===== config.mk =====
export PLATFORM = ihp-sg13g2
export DESIGN_NAME = pico_div
export DESIGN_NICKNAME = d
export VERILOG_FILES = /design/src/rtl/pico_pkg.sv /design/src/rtl/pico_div_step.sv /design/src/rtl/pico_div.sv
export SDC_FILE = /design/constraint.sdc
export NUM_CORES = 1
export LEC_CHECK = 0
export BUFFER_PORTS_ARGS = -buffer_cell sg13g2_buf_4
export CAP_MARGIN = 15
export CORE_UTILIZATION = 50
export DETAILED_ROUTE_END_ITERATION = 8
export PLACE_DENSITY_LB_ADDON = 0.12
export SYNTH_ARGS = -nofsm -noshare
export SYNTH_HDL_FRONTEND = slang
export SYNTH_SLANG_ARGS = --single-unit

===== constraint.sdc =====
create_clock -name clk_i -period 1.3 [get_ports clk_i]
set_input_delay 0.195 -clock clk_i [delete_from_list [all_inputs] [get_ports clk_i]]
set_output_delay 0.195 -clock clk_i [all_outputs]
set_load 0.02 [all_outputs]

===== src/rtl/pico_pkg.sv =====
// Shared definitions for the pico execute stage (ALU flag layout, divider FSM states).
package pico_pkg;

   localparam int unsigned pico_N = 8;

   // Flag nibble layout {Z,N,C,V}, common to the ALU and the divider.
   localparam int unsigned FLAG_Z = 3;
   localparam int unsigned FLAG_N = 2;
   localparam int unsigned FLAG_C = 1;
   localparam int unsigned FLAG_V = 0;

   typedef enum logic [2:0] {
      StIdle,
      StPrep,
      StDiv,
      StFix,
      StDone
   } pico_div_state_t;

endpackage


===== src/rtl/pico_div_step.sv =====
// One restoring-division step: shift in the next dividend bit, trial-subtract the divisor.
module pico_div_step #(
   parameter int unsigned N = 8
) (
   input  logic [N-1:0] rem,
   input  logic         din,
   input  logic [N-1:0] divisor,
   output logic [N-1:0] rem_next,
   output logic         q_bit
);

   logic [N:0]   shifted;
   logic [N-1:0] diff;

   // Keep the difference only when it is non-negative; a kept result always fits in N bits.
   always_comb begin
      shifted  = {rem, din};
      q_bit    = (shifted >= {1'b0, divisor});
      diff     = shifted[N-1:0] - divisor;
      rem_next = q_bit ? diff : shifted[N-1:0];
   end

endmodule


===== src/rtl/pico_div.sv =====
// Iterative N-bit signed/unsigned divider with start/ready handshake and ALU-style flags.
module pico_div
   import pico_pkg::*;
#(
   parameter int unsigned N = pico_N
) (
   input  logic         clk_i,
   input  logic         rst_i,
   input  logic         start_i,
   input  logic         signed_i,
   input  logic [N-1:0] a_i,
   input  logic [N-1:0] b_i,
   output logic         ready_o,
   output logic         valid_o,
   output logic [N-1:0] q_o,
   output logic [N-1:0] r_o,
   output logic [3:0]   flags_o
);

   localparam int unsigned CntW = (N > 1) ? $clog2(N) : 1;
   localparam logic [N-1:0] MinNeg = {1'b1, {(N-1){1'b0}}};

   pico_div_state_t state_q, state_d;

   logic [N-1:0]    a_q, b_q;      // operands as presented
   logic            sgn_q;
   logic [N-1:0]    rem_q, quo_q;  // partial remainder / dividend shifting into quotient
   logic [N-1:0]    dvs_q;         // divisor magnitude
   logic            q_neg_q, r_neg_q;
   logic [CntW-1:0] cnt_q;

   logic [N-1:0]    step_rem;
   logic            step_bit;
   logic [N-1:0]    fix_q, fix_r;
   logic [3:0]      fix_flags;
   logic            fix_c, fix_v;

   pico_div_step #(
      .N (N)
   ) u_step (
      .rem      (rem_q),
      .din      (quo_q[N-1]),
      .divisor  (dvs_q),
      .rem_next (step_rem),
      .q_bit    (step_bit)
   );

   // FSM state register; reset wins over a coincident start.
   always_ff @(posedge clk_i) begin
      if (rst_i) begin
         state_q <= StIdle;
      end else begin
         state_q <= state_d;
      end
   end

   // Next-state logic: fixed path IDLE-PREP-DIV(xN)-FIX-DONE for every operation.
   always_comb begin
      state_d = state_q;
      unique case (state_q)
         StIdle:  if (start_i) state_d = StPrep;
         StPrep:  state_d = StDiv;
         StDiv:   if (cnt_q == '0) state_d = StFix;
         StFix:   state_d = StDone;
         StDone:  state_d = StIdle;
         default: state_d = StIdle;
      endcase
   end

   assign ready_o = (state_q == StIdle);
   assign valid_o = (state_q == StDone);

   // Sign fix-up, special cases and flags, registered to the outputs in FIX.
   always_comb begin
      fix_q = q_neg_q ? -quo_q : quo_q;
      fix_r = r_neg_q ? -rem_q : rem_q;
      fix_c = 1'b0;
      fix_v = 1'b0;
      if (b_q == '0) begin
         fix_q = '1;
         fix_r = a_q;
         fix_c = 1'b1;
      end else if (sgn_q && (a_q == MinNeg) && (b_q == '1)) begin
         fix_q = MinNeg;
         fix_r = '0;
         fix_v = 1'b1;
      end
      fix_flags         = '0;
      fix_flags[FLAG_Z] = (fix_q == '0);
      fix_flags[FLAG_N] = fix_q[N-1];
      fix_flags[FLAG_C] = fix_c;
      fix_flags[FLAG_V] = fix_v;
   end

   // Datapath: operand capture, magnitude prep, iteration and result registers.
   always_ff @(posedge clk_i) begin
      if (rst_i) begin
         a_q     <= '0;
         b_q     <= '0;
         sgn_q   <= 1'b0;
         rem_q   <= '0;
         quo_q   <= '0;
         dvs_q   <= '0;
         q_neg_q <= 1'b0;
         r_neg_q <= 1'b0;
         cnt_q   <= '0;
         q_o     <= '0;
         r_o     <= '0;
         flags_o <= '0;
      end else begin
         case (state_q)
            StIdle: begin
               if (start_i) begin
                  a_q   <= a_i;
                  b_q   <= b_i;
                  sgn_q <= signed_i;
               end
            end
            StPrep: begin
               rem_q <= '0;
               cnt_q <= CntW'(N - 1);
               if (sgn_q) begin
                  quo_q   <= a_q[N-1] ? -a_q : a_q;
                  dvs_q   <= b_q[N-1] ? -b_q : b_q;
                  q_neg_q <= a_q[N-1] ^ b_q[N-1];
                  r_neg_q <= a_q[N-1];
               end else begin
                  quo_q   <= a_q;
                  dvs_q   <= b_q;
                  q_neg_q <= 1'b0;
                  r_neg_q <= 1'b0;
               end
            end
            StDiv: begin
               rem_q <= step_rem;
               quo_q <= {quo_q[N-2:0], step_bit};
               if (cnt_q != '0) cnt_q <= cnt_q - CntW'(1);
            end
            StFix: begin
               q_o     <= fix_q;
               r_o     <= fix_r;
               flags_o <= fix_flags;
            end
            default: ;
         endcase
      end
   end

endmodule


## Word-level counts from Yosys, hierarchy flattened

Cells that the tools add are included.

| word-level totals | value |
|---|---|
| flip-flop bits (word level) | 69 |
| input bits | 20 |
| output and inout bits | 22 |
| word-level logic and storage cells | 64 |

| cells by class | value |
|---|---|
| add/sub/neg operators | 6 |
| order comparisons | 1 |
| equality and inequality tests | 9 |
| muxes and demuxes | 23 |
| bitwise operators | 1 |
| reduce and logical (&&, ||, !) cells | 11 |

Operators by type and width:

| operator | count |
|---|---|
| $mux 8 | 11 |
| $neg 8->8 | 4 |
| $pmux 8 s2 | 2 |
| $eq 8x8->1 const B | 2 |
| $logic_not 8->1 | 2 |
| $pmux 3 s4 | 1 |
| $ge 9x8->1 | 1 |
| $mux 3 | 3 |
| $sub 8x8->8 | 1 |
| $eq 3x2->1 const B | 2 |
| $logic_not 3->1 | 2 |
| $ne 2x2->1 const B | 3 |
| $pmux 3 s2 | 1 |
| $reduce_and 2->1 | 3 |
| $mux 1 | 5 |
| $eq 3x1->1 const B | 1 |
| $eq 3x3->1 const B | 1 |
| $reduce_bool 3->1 | 1 |
| $sub 3x1->3 const B | 1 |
| $logic_and 1x1->1 | 2 |
| $reduce_bool 2->1 | 1 |
| $xor 1x1->1 | 1 |

## Depth between registers and ports, before layout

Gate-level depths: netlist (run 1).

| depth | value |
|---|---|
| depth in word-level cells | 6 |
| depth in mapped cells | 10 |
| depth with buffers taken out | 7 |

## By module

A second synthesis (run 1) with hierarchy kept.

| unflattened totals | value |
|---|---|
| cell total of the unflattened synthesis | 467 |
| area total of the unflattened synthesis | 7184.2 um^2 |

By module, submodules not included:

| module | times used | cells each | area each (um^2) | seq. area each (um^2) |
|---|---|---|---|---|
| pico_div | 1 | 390 | 6394.9 | 3331.2 |
| pico_div_step | 1 | 77 | 789.2 | 0.0 |

## Least setup slack after synthesis (run 1)

No wires, ideal clock.

| timing | value |
|---|---|
| path type | flip-flop to flip-flop |
| start | register quo_q[7] |
| end | register rem_q[5] |
| setup time | 0.132 ns |
| arrival time | 1.137 ns |
| required time | 1.168 ns |
| slack | 0.031 ns |
| cell stages (with the launch flop) | 11 |
| buffers on the path | 3 |
| period minus slack after synthesis | 1.269 ns |
| path through | dfrbpq_1 buf_8 nand2b_2 and3_1 buf_4 nor4_1 nor3_2 a21o_1 buf_2 nand4_1 nand4_1 |

| between the ends | value |
|---|---|
| cells in the longest elaborated chain, start to end | 3 |
| elaborated cells between the ends (all ways) | 4 |
| classes of those cells | add/sub: 1; order compare: 1; mux: 2 |

RTL lines:

| item | line | RTL |
|---|---|---|
| start: declaration | pico_div.sv:27 | `logic [N-1:0] rem_q, quo_q;` |
| start signal: assignment | pico_div.sv:123 | `quo_q <= a_q[N-1] ? -a_q : a_q;` |
| start signal: assignment | pico_div.sv:128 | `quo_q <= a_q;` |
| start signal: assignment | pico_div.sv:136 | `quo_q <= {quo_q[N-2:0], step_bit};` |
| $sub 8x8->8 or $ge 9x8->1 (tied branches) | pico_div_step.sv:19, pico_div_step.sv:18 |  |
| $mux 8 * | pico_div_step.sv:20 | `rem_next = q_bit ? diff : shifted[N-1:0];` |
| $pmux 8 s2 * | pico_div.sv:111 | `case (state_q)` |
| end signal: assignment | pico_div.sv:135 | `rem_q <= step_rem;` |
| end: declaration | pico_div.sv:27 |  |

Mark *: on every way between the ends. The rest lies on a longest branch, timed or not.
A chain may end at the register's enable or synchronous reset.

## Worst setup path in the final report (run 1)

| timing | value |
|---|---|
| start | register b_q[0] |
| end | register q_o[2] |

| between the ends | value |
|---|---|
| cells in the longest elaborated chain, start to end | 4 |
| elaborated cells between the ends (all ways) | 5 |
| classes of those cells | eq/ne: 1; mux: 2; reduce/logical: 2 |

RTL lines:

| item | line | RTL |
|---|---|---|
| start: declaration | pico_div.sv:25 | `logic [N-1:0] a_q, b_q;` |
| start signal: assignment | pico_div.sv:115 | `b_q <= b_i;` |
| $eq 8x8->1 | pico_div.sv:83 | `end else if (sgn_q && (a_q == MinNeg) && (b_q == '1)) begin` |
| $logic_and 1x1->1 | pico_div.sv:83 |  |
| $mux 8 | pico_div.sv:83 |  |
| $mux 8 * | pico_div.sv:79 | `if (b_q == '0) begin` |
| end signal: assignment | pico_div.sv:140 | `q_o <= fix_q;` |
| end: declaration | pico_div.sv:15 | `output logic [N-1:0] q_o,` |

Marked as above.

==> impl_metrics.env, run 1 <==
export IMPL_critPathArrivalTime_ps=1510
export IMPL_first_global_vias=3950
export IMPL_crit_family="simple AND/OR/NAND/NOR gates"
export IMPL_hold_ws_ps=27.9
export IMPL_final_layout_size_suffix_gt1_frac=0.168
export IMPL_crit_chain="or2_1, nor4_2, and3_1, nor2b_2, buf_2, nand2b_2, a21oi_2, nor3_2"
export IMPL_synth_top_cell_by_area="dfrbpq_1"
export IMPL_cp_depth=8
export IMPL_die_area_um2=25000
export IMPL_start_kind="flop"
export IMPL_start_util=0.511
export IMPL_fin_crit_ps=1310
export IMPL_clockBufferDepth=2
export IMPL_syn_area_um2=7590
export IMPL_wirelength_um=15200
export IMPL_drc_errors=0
export IMPL_min_period_over_period=1.01
export IMPL_drt_iter0_drc=301
export IMPL_io_pins=42
export IMPL_cts_tree="done"
export IMPL_grt_overflow_total=0
export IMPL_worstHoldPathType="input pin to flop"
export IMPL_pwr_density_cell_nw_per_um2=582
export IMPL_clkTransAtPathRegs_ps=30
export IMPL_metal4_length_um=651
export IMPL_die_height_um=158
export IMPL_rows=32
export IMPL_fillers=788
export IMPL_dp_hpwl_um=11700
export IMPL_drv_fanout=1
export IMPL_cp_num_buf_inv=1
export IMPL_clk_latency_ps=330
export IMPL_leakagePower_nw=373
export IMPL_ys_seq_area_frac=0.439
export IMPL_ff2ff_path_depth=8
export IMPL_synth_top_area_frac=0.439
export IMPL_violations="max-fanout violations, negative setup slack"
export IMPL_tns_ps=-13.9
export IMPL_worst_slew_pin_slew_ps=483
export IMPL_skew_ps=3.28
export IMPL_antenna_found_initial=0
export IMPL_wl_metal3_um=6620
export IMPL_maxSlewViolCount=0
export IMPL_gp_congestion=0.487
export IMPL_setup_viol=2
export IMPL_vias=4021
export IMPL_setup_slack_ps=-11.9
export IMPL_worst_hold_path_num_cells=3
export IMPL_tapCellCount=0
export IMPL_htreeDepth=4
export IMPL_synthToLayoutAreaGrowth_pct=27.0
export IMPL_wire_per_inst_um=21.5
export IMPL_synth_area_leaders="dfrbpq_1 44%, nand2_1 6.2%, a21oi_1 5.7%"
export IMPL_critPathCaptureType="flop"
export IMPL_max_freq_ghz=0.762
export IMPL_cts_inserted_buffers=17
export IMPL_vdd_ir_drop_max_uv=13800
export IMPL_cp_slowest_cell="dfrbpq_1"
export IMPL_nets=717
export IMPL_fin_cells=707
export IMPL_wl_metal2_um=7950
export IMPL_grt_pass1_wl_um=23800
export IMPL_ys_flop_type="dfrbpq_1"
export IMPL_ant_nets=0
export IMPL_placed_cells=659
export IMPL_crit_fanout=7
export IMPL_yosysWarnings=1
export IMPL_synth_most_common_cell="dfrbpq_1"
export IMPL_netlist_instances=513
export IMPL_synth_area_per_cell_um2=14.8
export IMPL_clock_sinks=68
export IMPL_ys_ff_latch=68
export IMPL_status="complete, but fails checks"
export IMPL_avgViaCountPerCell=5.69
export IMPL_io_buffers=41
export IMPL_path_class="flop to flop"
export IMPL_cts_hold_buffers=0
export IMPL_dieWidth_um=158
export IMPL_grt_max_degree=17
export IMPL_diodes=0
export IMPL_clockRootBuffer="buf_4"
export IMPL_max_stage_delay_ps=180
export IMPL_design_area_um2=9640
export IMPL_design_core_area_um2=14900
export IMPL_final_util=0.648
export IMPL_place_area_um2=8830
export IMPL_required_ps=1500
export IMPL_ys_types=37
export IMPL_hold_viol=0
export IMPL_maxCapViolCount=0
export IMPL_grt_use_total=0.0831
export IMPL_synthTopCellsByCount="68 x dfrbpq_1, 65 x nand2_1, 59 x nor2_1"
export IMPL_first_pass_iters=5
export IMPL_slew_headroom=0.807
export IMPL_grt_setup_unrepaired="true"
==> logic make-up (layout without fill, tap and decap cells) <==
group	count (synthesis)	count (layout)	synth area share
AO/OA/AOI/OAI	99	99	0.134
flip-flops	68	68	0.439
multiplexers	1	1	0.00239
AND/OR/NAND/NOR	256	256	0.292
buffers and inverters	54	181	0.0667
other	1	68	0.000956
XOR/XNOR	34	34	0.0650
==> cells in the final DEF, fill, tap and decap left out, types with 5 or more instances in the layout <==
cell / count
dfrbpq_2: 9
dfrbpq_1: 59
a21oi_2: 9
a21oi_1: 41
buf_1: 87
and2_1: 8
buf_4: 43
xor2_1: 8
nor2_1: 59
nor3_2: 14
nand2_1: 65
tiehi: 68
nor2b_1: 13
nand2b_1: 19
o21ai_1: 19
a221oi_1: 13
buf_2: 12
nand4_1: 5
xnor2_1: 26
buf_8: 17
inv_1: 22
nand3_1: 12
or2_1: 5
nor3_1: 30
a22oi_1: 14
==> metal layers <==
metal,global-route usage,part of all wire
Metal2,0.207,0.52
Metal3,0.132,0.43
Metal4,0.00202,0.043
Metal5,0,0
==> through the flow <==
| step | total power [mW] | setup WS, ps |
|---|---|---|
| floorplan | 3.69 | 30.9 |
| global placement | 3.92 | -17.0 |
| detailed placement | 3.94 | -71.0 |
| CTS | 5.55 | 0.219 |
| global route | 5.84 | -86.9 |
| finish | 5.61 | -11.9 |
==> report_power, final <==
part	switching, mW	internal, mW
clock	0.619	0.954
sequential	0.0718	3.00
combinational	0.553	0.416
==> path summary, 6_finish.rpt <==
path / end / slack (ps) / startpoint
worst max-delay path: q_o[2] / -10 / b_q[0]
worst min-delay path: a_q[6] / 30 / a_i[6]
worst max register to register: q_o[2] / -10 / b_q[0]
worst min register to register: state_q[0] / 310 / state_q[0]
==> sequential cells by signal, indices dropped and copies added, names as in the netlist, 3 cells and up <==
register  cells
quo_q         8
state_q       3
q_o           7
a_q           8
dvs_q         8
b_q           8
cnt_q         3
flags_o       4
r_o           8
rem_q         8
==> tightest hold or removal path: stages <==
cell,delay [ps]
buf_4,60
nand2_1,30
a21oi_1,50
==> layout make-up <==
cell class                 instances  area [um^2]  area share
clock buffer                      17          392      0.0407
clock inverter                    12         65.3     0.00678
inverter                          10         54.4     0.00565
multi-input combinational        390         3910       0.406
sequential                        68         3350       0.347
tie                               68          494      0.0512
timing repair buffer             142         1370       0.143
==> timing repair <==
| item | CTS | global route |
|---|---|---|
| endpoints found under the setup margin | 20 | 24 |
| cloned | 0 | 0 |
| gates resized for setup | 9 | 32 |
| setup buffers | 6 | 13 |
| pin swaps | 5 | 24 |
No activity file was read; power rests on OpenSTA's default activity.
==> run 2, diff against run 1 <==
--- a/config.mk
+++ b/config.mk
@@ -7,9 +7,11 @@
 export LEC_CHECK = 0
 export BUFFER_PORTS_ARGS = -buffer_cell sg13g2_buf_4
 export CAP_MARGIN = 15
+export CORE_MARGIN = 20
 export CORE_UTILIZATION = 50
 export DETAILED_ROUTE_END_ITERATION = 8
 export PLACE_DENSITY_LB_ADDON = 0.12
+export RECOVER_POWER = 25
 export SYNTH_ARGS = -nofsm -noshare
 export SYNTH_HDL_FRONTEND = slang
 export SYNTH_SLANG_ARGS = --single-unit
==> run 2 against run 1 <==
The flow still finishes with violations (max-fanout violations, negative setup slack). Utilization grew 1.6 points. Sequential power hardly changed. Clock power barely moved. Cell area shrank 0.75%. Worst setup slack lost 14 ps. Clock skew is 1.6 ps higher. Worst hold slack improved by 2.0 ps. Combinational power is essentially flat. Non-clock buffer count shrank 3. First-iteration DRC count is 17% lower. Count of clock-buffer cells in the layout unchanged. Power is essentially flat. Largest cell class unchanged. Largest power group unchanged.
==> impl_metrics.env, run 2 (synthesis gave the netlist of run 1 again) <==
export IMPL_grt_setup_unrepaired="true"
export IMPL_required_ps=1500
export IMPL_tapCellCount=0
export IMPL_design_area_um2=9560
export IMPL_hold_viol=0
export IMPL_seq_power_share=0.547
export IMPL_clockPowerShare=0.281
export IMPL_p_int_mw=4.36
export IMPL_clockBufferDepth=2
export IMPL_first_pass_iters=4
export IMPL_start_util=0.527
export IMPL_final_util=0.664
export IMPL_drt_iter0_drc=249
export IMPL_antenna_found_initial=0
export IMPL_diodes=0
export IMPL_clock_sinks=68
export IMPL_grt_max_degree=17
export IMPL_grt_busiest_layer="Metal2"
export IMPL_fin_crit_ps=1330
export IMPL_metal2_usage=0.202
export IMPL_vias=3897
export IMPL_gp_congestion=0.500
export IMPL_use_metal4=0
export IMPL_path_class="flop to flop"
export IMPL_leakagePower_nw=347
export IMPL_clockRootBuffer="buf_4"
export IMPL_io_pins=42
export IMPL_grt_use_total=0.0793
export IMPL_status="complete, but fails checks"
export IMPL_placed_cells=652
export IMPL_worst_slew_pin_slew_ps=446
export IMPL_critPathArrivalTime_ps=1530
export IMPL_drc_errors=0
export IMPL_synthToLayoutAreaGrowth_pct=26.0
export IMPL_combPwrFrac=0.172
export IMPL_vdd_ir_drop_max_uv=9260
export IMPL_switchingPower_mw=1.24
export IMPL_critPathCaptureType="flop"
export IMPL_final_cell_mix="102 x buf_1, 68 x tiehi, 65 x nand2_1, 59 x nor2_1, 59 x dfrbpq_1"
export IMPL_die_area_um2=26600
export IMPL_cts_inserted_buffers=17
export IMPL_cts_tree="done"
export IMPL_place_area_um2=8780
export IMPL_setup_slack_ps=-26.2
export IMPL_hold_ws_ps=29.9
export IMPL_crit_fanout=8
export IMPL_first_global_vias=3976
export IMPL_dieWidth_um=163
export IMPL_wirelength_um=15000
export IMPL_final_layout_size_suffix_gt1_frac=0.155
export IMPL_avgViaCountPerCell=5.54
export IMPL_min_period_over_period=1.02
export IMPL_nets=714
export IMPL_start_kind="flop"
export IMPL_clkTransAtPathRegs_ps=30
export IMPL_p_sw_frac=0.222
export IMPL_dp_hpwl_um=11600
export IMPL_max_freq_ghz=0.754
export IMPL_skew_ps=4.87
export IMPL_wire_per_inst_um=21.3
export IMPL_worstHoldPathType="input pin to flop"
export IMPL_setup_viol=2
export IMPL_grtUsagemetal3=0.124
export IMPL_design_core_area_um2=14400
export IMPL_die_height_um=163
export IMPL_htreeDepth=4
export IMPL_final_common_cell="buf_1"
export IMPL_clk_latency_ps=330
export IMPL_io_buffers=41
export IMPL_rows=31
export IMPL_grt_overflow_total=0
export IMPL_violations="max-fanout violations, negative setup slack"
export IMPL_pwr_density_cell_nw_per_um2=586
export IMPL_maxSlewViolCount=0
export IMPL_slew_headroom=0.822
export IMPL_drv_fanout=1
export IMPL_maxCapViolCount=0
export IMPL_power_total_mw=5.61
export IMPL_grt_pass1_wl_um=24300
export IMPL_ant_nets=0
export IMPL_fin_cells=704
## run 2: area by class of cell
type | instances | area [um^2]
multi-input combinational | 390 | 3970
clock buffer | 17 | 392
tie | 68 | 494
sequential | 68 | 3350
inverter | 10 | 54.4
clock inverter | 12 | 65.3
timing repair buffer | 139 | 1240
fill | 755 | 4840
## run 2: power groups by stage
stage                     clock network (mW)  logic, mW  registers, mW
final                                   1.57      0.966           3.07
after CTS                               1.61      0.877           3.07
after detailed placement                   0      0.830           3.09
after global routing                    1.70       1.07           3.08
after global placement                     0      0.809           3.09
after floorplan                            0      0.611           3.08
## run 2: repair_timing
action	CTS	global route
gates resized for setup	15	35
endpoints found under the hold margin	0	0
hold buffers	0	0
endpoints found under the setup margin	20	34
pin swaps	7	35
setup buffers	10	13
## run 2: worst paths after layout
check / start / endpoint / slack, ps / cells past startpoint
min reg2reg: b_q[6] / b_q[6] / 310 / 2
max reg2reg: dvs_q[0] / rem_q[2] / -30 / 8
max: dvs_q[0] / rem_q[2] / -30 / 8
min: b_i[6] / b_q[6] / 30 / 3
## run 2: stage by stage
stage	TNS (ps)	worst slack [ps]
final	-29.6	-26.2
after global routing	-1320	-106
after global placement	-183	-29.3
after CTS	0	2.22
after floorplan	0	30.9
after detailed placement	-794	-83.5
## run 2: metal layers
metal | up-vias | wire [um]
Metal1 | 2108 | -
Metal3 | 69 | 6670
Metal2 | 1717 | 7830
Metal5 | - | 21
Metal4 | 3 | 449
## run 2: critical path, stage by stage (launching register included)
cell,delay (ps)
dfrbpq_2,200
nand3b_1,130
and3_2,160
nor4_2,170
nor3_2,100
a21oi_2,170
buf_2,130
nor3_2,30
nor3_1,110
==> run 3, diff against run 2 <==
==> constraint.sdc (replaced) <==
create_clock -name clk_i -period 1.7 [get_ports clk_i]
set_input_delay 0.255 -clock clk_i [delete_from_list [all_inputs] [get_ports clk_i]]
set_output_delay 0.255 -clock clk_i [all_outputs]
set_load 0.02 [all_outputs]
==> run 3 against run 2 <==
The flow finishes with violations (max-fanout violations). Routed wire length fell by 7.4%. Combinational power fell by 40%. Power fell by 26%. Utilization fell by 5.3 points. Cell area fell by 8.0%. First-iteration DRC count fell by 21%. Flip-flop and latch count did not move. Critical path type unchanged. Largest power group unchanged. Highest routed layer unchanged.
==> impl_metrics.env, run 3 (synthesis gave the netlist of run 1 again) <==
export IMPL_status="complete, but fails checks"
export IMPL_violations="max-fanout violations"
export IMPL_vias=3728
export IMPL_switchingPower_uw=894
export IMPL_r2r_end="r_o[7]"
export IMPL_dieWidth_um=163
export IMPL_start_util=0.527
export IMPL_drc_errors=0
export IMPL_ant_nets=0
export IMPL_worst_slew_pin_slew_ps=430
export IMPL_diodes=0
export IMPL_grt_setup_unrepaired="false"
export IMPL_maxSlewViolCount=0
export IMPL_post_cts_resized=0
export IMPL_wire_per_inst_um=21.6
export IMPL_required_ps=1900
export IMPL_first_global_vias=3843
export IMPL_design_core_area_um2=14400
export IMPL_grt_max_degree=17
export IMPL_clkTransAtPathRegs_ps=30
export IMPL_rr_startpoint="b_q[0]"
export IMPL_reg2reg_slack_ps=220
export IMPL_wirelength_um=13900
export IMPL_p_int_mw=3.24
export IMPL_fin_cells=643
export IMPL_clk_latency_ps=330
export IMPL_final_cell_mix="68 x dfrbpq_1, 68 x tiehi, 65 x nand2_1, 59 x nor2_1, 57 x buf_1"
export IMPL_tapCellCount=0
export IMPL_synthToLayoutAreaGrowth_pct=15.9
export IMPL_grt_overflow_total=0
export IMPL_setup_viol=0
export IMPL_die_height_um=163
export IMPL_cts_hold_buffers=0
export IMPL_clockBufferDepth=2
export IMPL_first_pass_iters=4
export IMPL_p_sw_frac=0.216
export IMPL_clockPowerShare=0.289
export IMPL_pre_cts_ws_ps=222
export IMPL_die_area_um2=26600
export IMPL_dp_hpwl_um=11000
export IMPL_avgViaCountPerCell=5.80
export IMPL_maxCapViolCount=0
export IMPL_crit_start="b_q[0]"
export IMPL_max_stage_delay_ps=200
export IMPL_pwr_density_cell_nw_per_um2=470
export IMPL_io_pins=42
export IMPL_antenna_found_initial=0
export IMPL_gp_congestion=0.494
export IMPL_design_area_um2=8800
export IMPL_rows=31
export IMPL_grt_use_total=0.0749
export IMPL_tns_ps=0
export IMPL_max_freq_ghz=0.675
export IMPL_crit_fanout=6
export IMPL_min_period_over_period=0.871
export IMPL_critPathMostFrequentCell="buf_1"
export IMPL_worstHoldPathType="input pin to flop"
export IMPL_ff2ff_path_depth=8
export IMPL_start_kind="flop"
export IMPL_grt_pass1_wl_um=23100
export IMPL_crit_chain="or2_1, nor4_2, and3_1, nor2b_1, buf_1, buf_1, a221oi_1, nor3_1"
export IMPL_drt_iter0_drc=196
export IMPL_combPwrFrac=0.140
export IMPL_final_layout_size_suffix_gt1_frac=0.0747
export IMPL_cts_inserted_buffers=17
export IMPL_place_area_um2=8490
export IMPL_fin_crit_ps=1480
export IMPL_clockRootBuffer="buf_4"
export IMPL_postCtsSetupBuffers=0
export IMPL_path_class="flop to flop"
export IMPL_clock_sinks=68
export IMPL_hold_viol=0
export IMPL_cts_tree="done"
export IMPL_htreeDepth=4
export IMPL_placed_cells=614
export IMPL_slew_headroom=0.829
export IMPL_io_buffers=41
export IMPL_setup_worst_path_end="r_o[7]"
export IMPL_drv_fanout=1
export IMPL_skew_ps=3.36
export IMPL_cp_slowest_cell="dfrbpq_1"
export IMPL_critPathCaptureType="flop"
export IMPL_setup_slack_ps=219
export IMPL_leakagePower_nw=389
export IMPL_vdd_ir_drop_max_uv=4440
export IMPL_final_util=0.611
export IMPL_nets=653
export IMPL_critPathArrivalTime_ps=1680
export IMPL_seq_power_share=0.571
[run 3: power groups by stage]
stage,clock [mW],sequential (mW),combinational [mW]
3_3_place_gp,0,2.38,0.568
4_1_cts,1.23,2.36,0.584
5_1_grt,1.29,2.37,0.647
2_1_floorplan,0,2.35,0.467
6_report,1.19,2.36,0.580
3_5_place_dp,0,2.38,0.581
[run 3: routing by layer]
metal,share of wire,wire [um],track usage,vias up
Metal3,0.47,6520,0.125,99
Metal1,-,-,-,1978
Metal5,0.000072,1,0,-
Metal2,0.49,6850,0.180,1649
Metal4,0.036,497,0.000689,2
[run 3: through the flow]
step	power [mW]	hold WS, ps
after floorplan	2.82	277
after global placement	2.95	297
after detailed placement	2.96	296
after CTS	4.17	73.0
after global routing	4.30	61.3
final	4.13	86.6
[run 3: worst min path at each step]
| stage | slack, ps | endpoint | depth (start not counted) | from |
|---|---|---|---|---|
| floorplan | 280 | state_q[0] | 1 | state_q[0] |
| CTS | 70 | a_q[4] | 3 | a_i[4] |
| detailed placement | 300 | flags_o[1] | 2 | flags_o[1] |
| finish | 90 | a_q[5] | 3 | a_i[5] |
| global route | 60 | a_q[4] | 3 | a_i[4] |
| global placement | 300 | flags_o[0] | 2 | flags_o[0] |
[run 3: area by class of cell]
cell class              count  area [um^2]
flip-flops and latches     68         3330
clock inverters            12         65.3
multi-input cells         390         3740
clock buffers              17          392
inverters                  10         54.4
repair buffers             78          719
fillers                   770         5600
tie cells                  68          494
[run 3: worst max-delay path: cells and delay by family (launching register included)]
family / cells / cell delay (ps)
simple gates: 5 / 750
compound gates: 1 / 110
buf+inv: 2 / 300
flops: 1 / 200
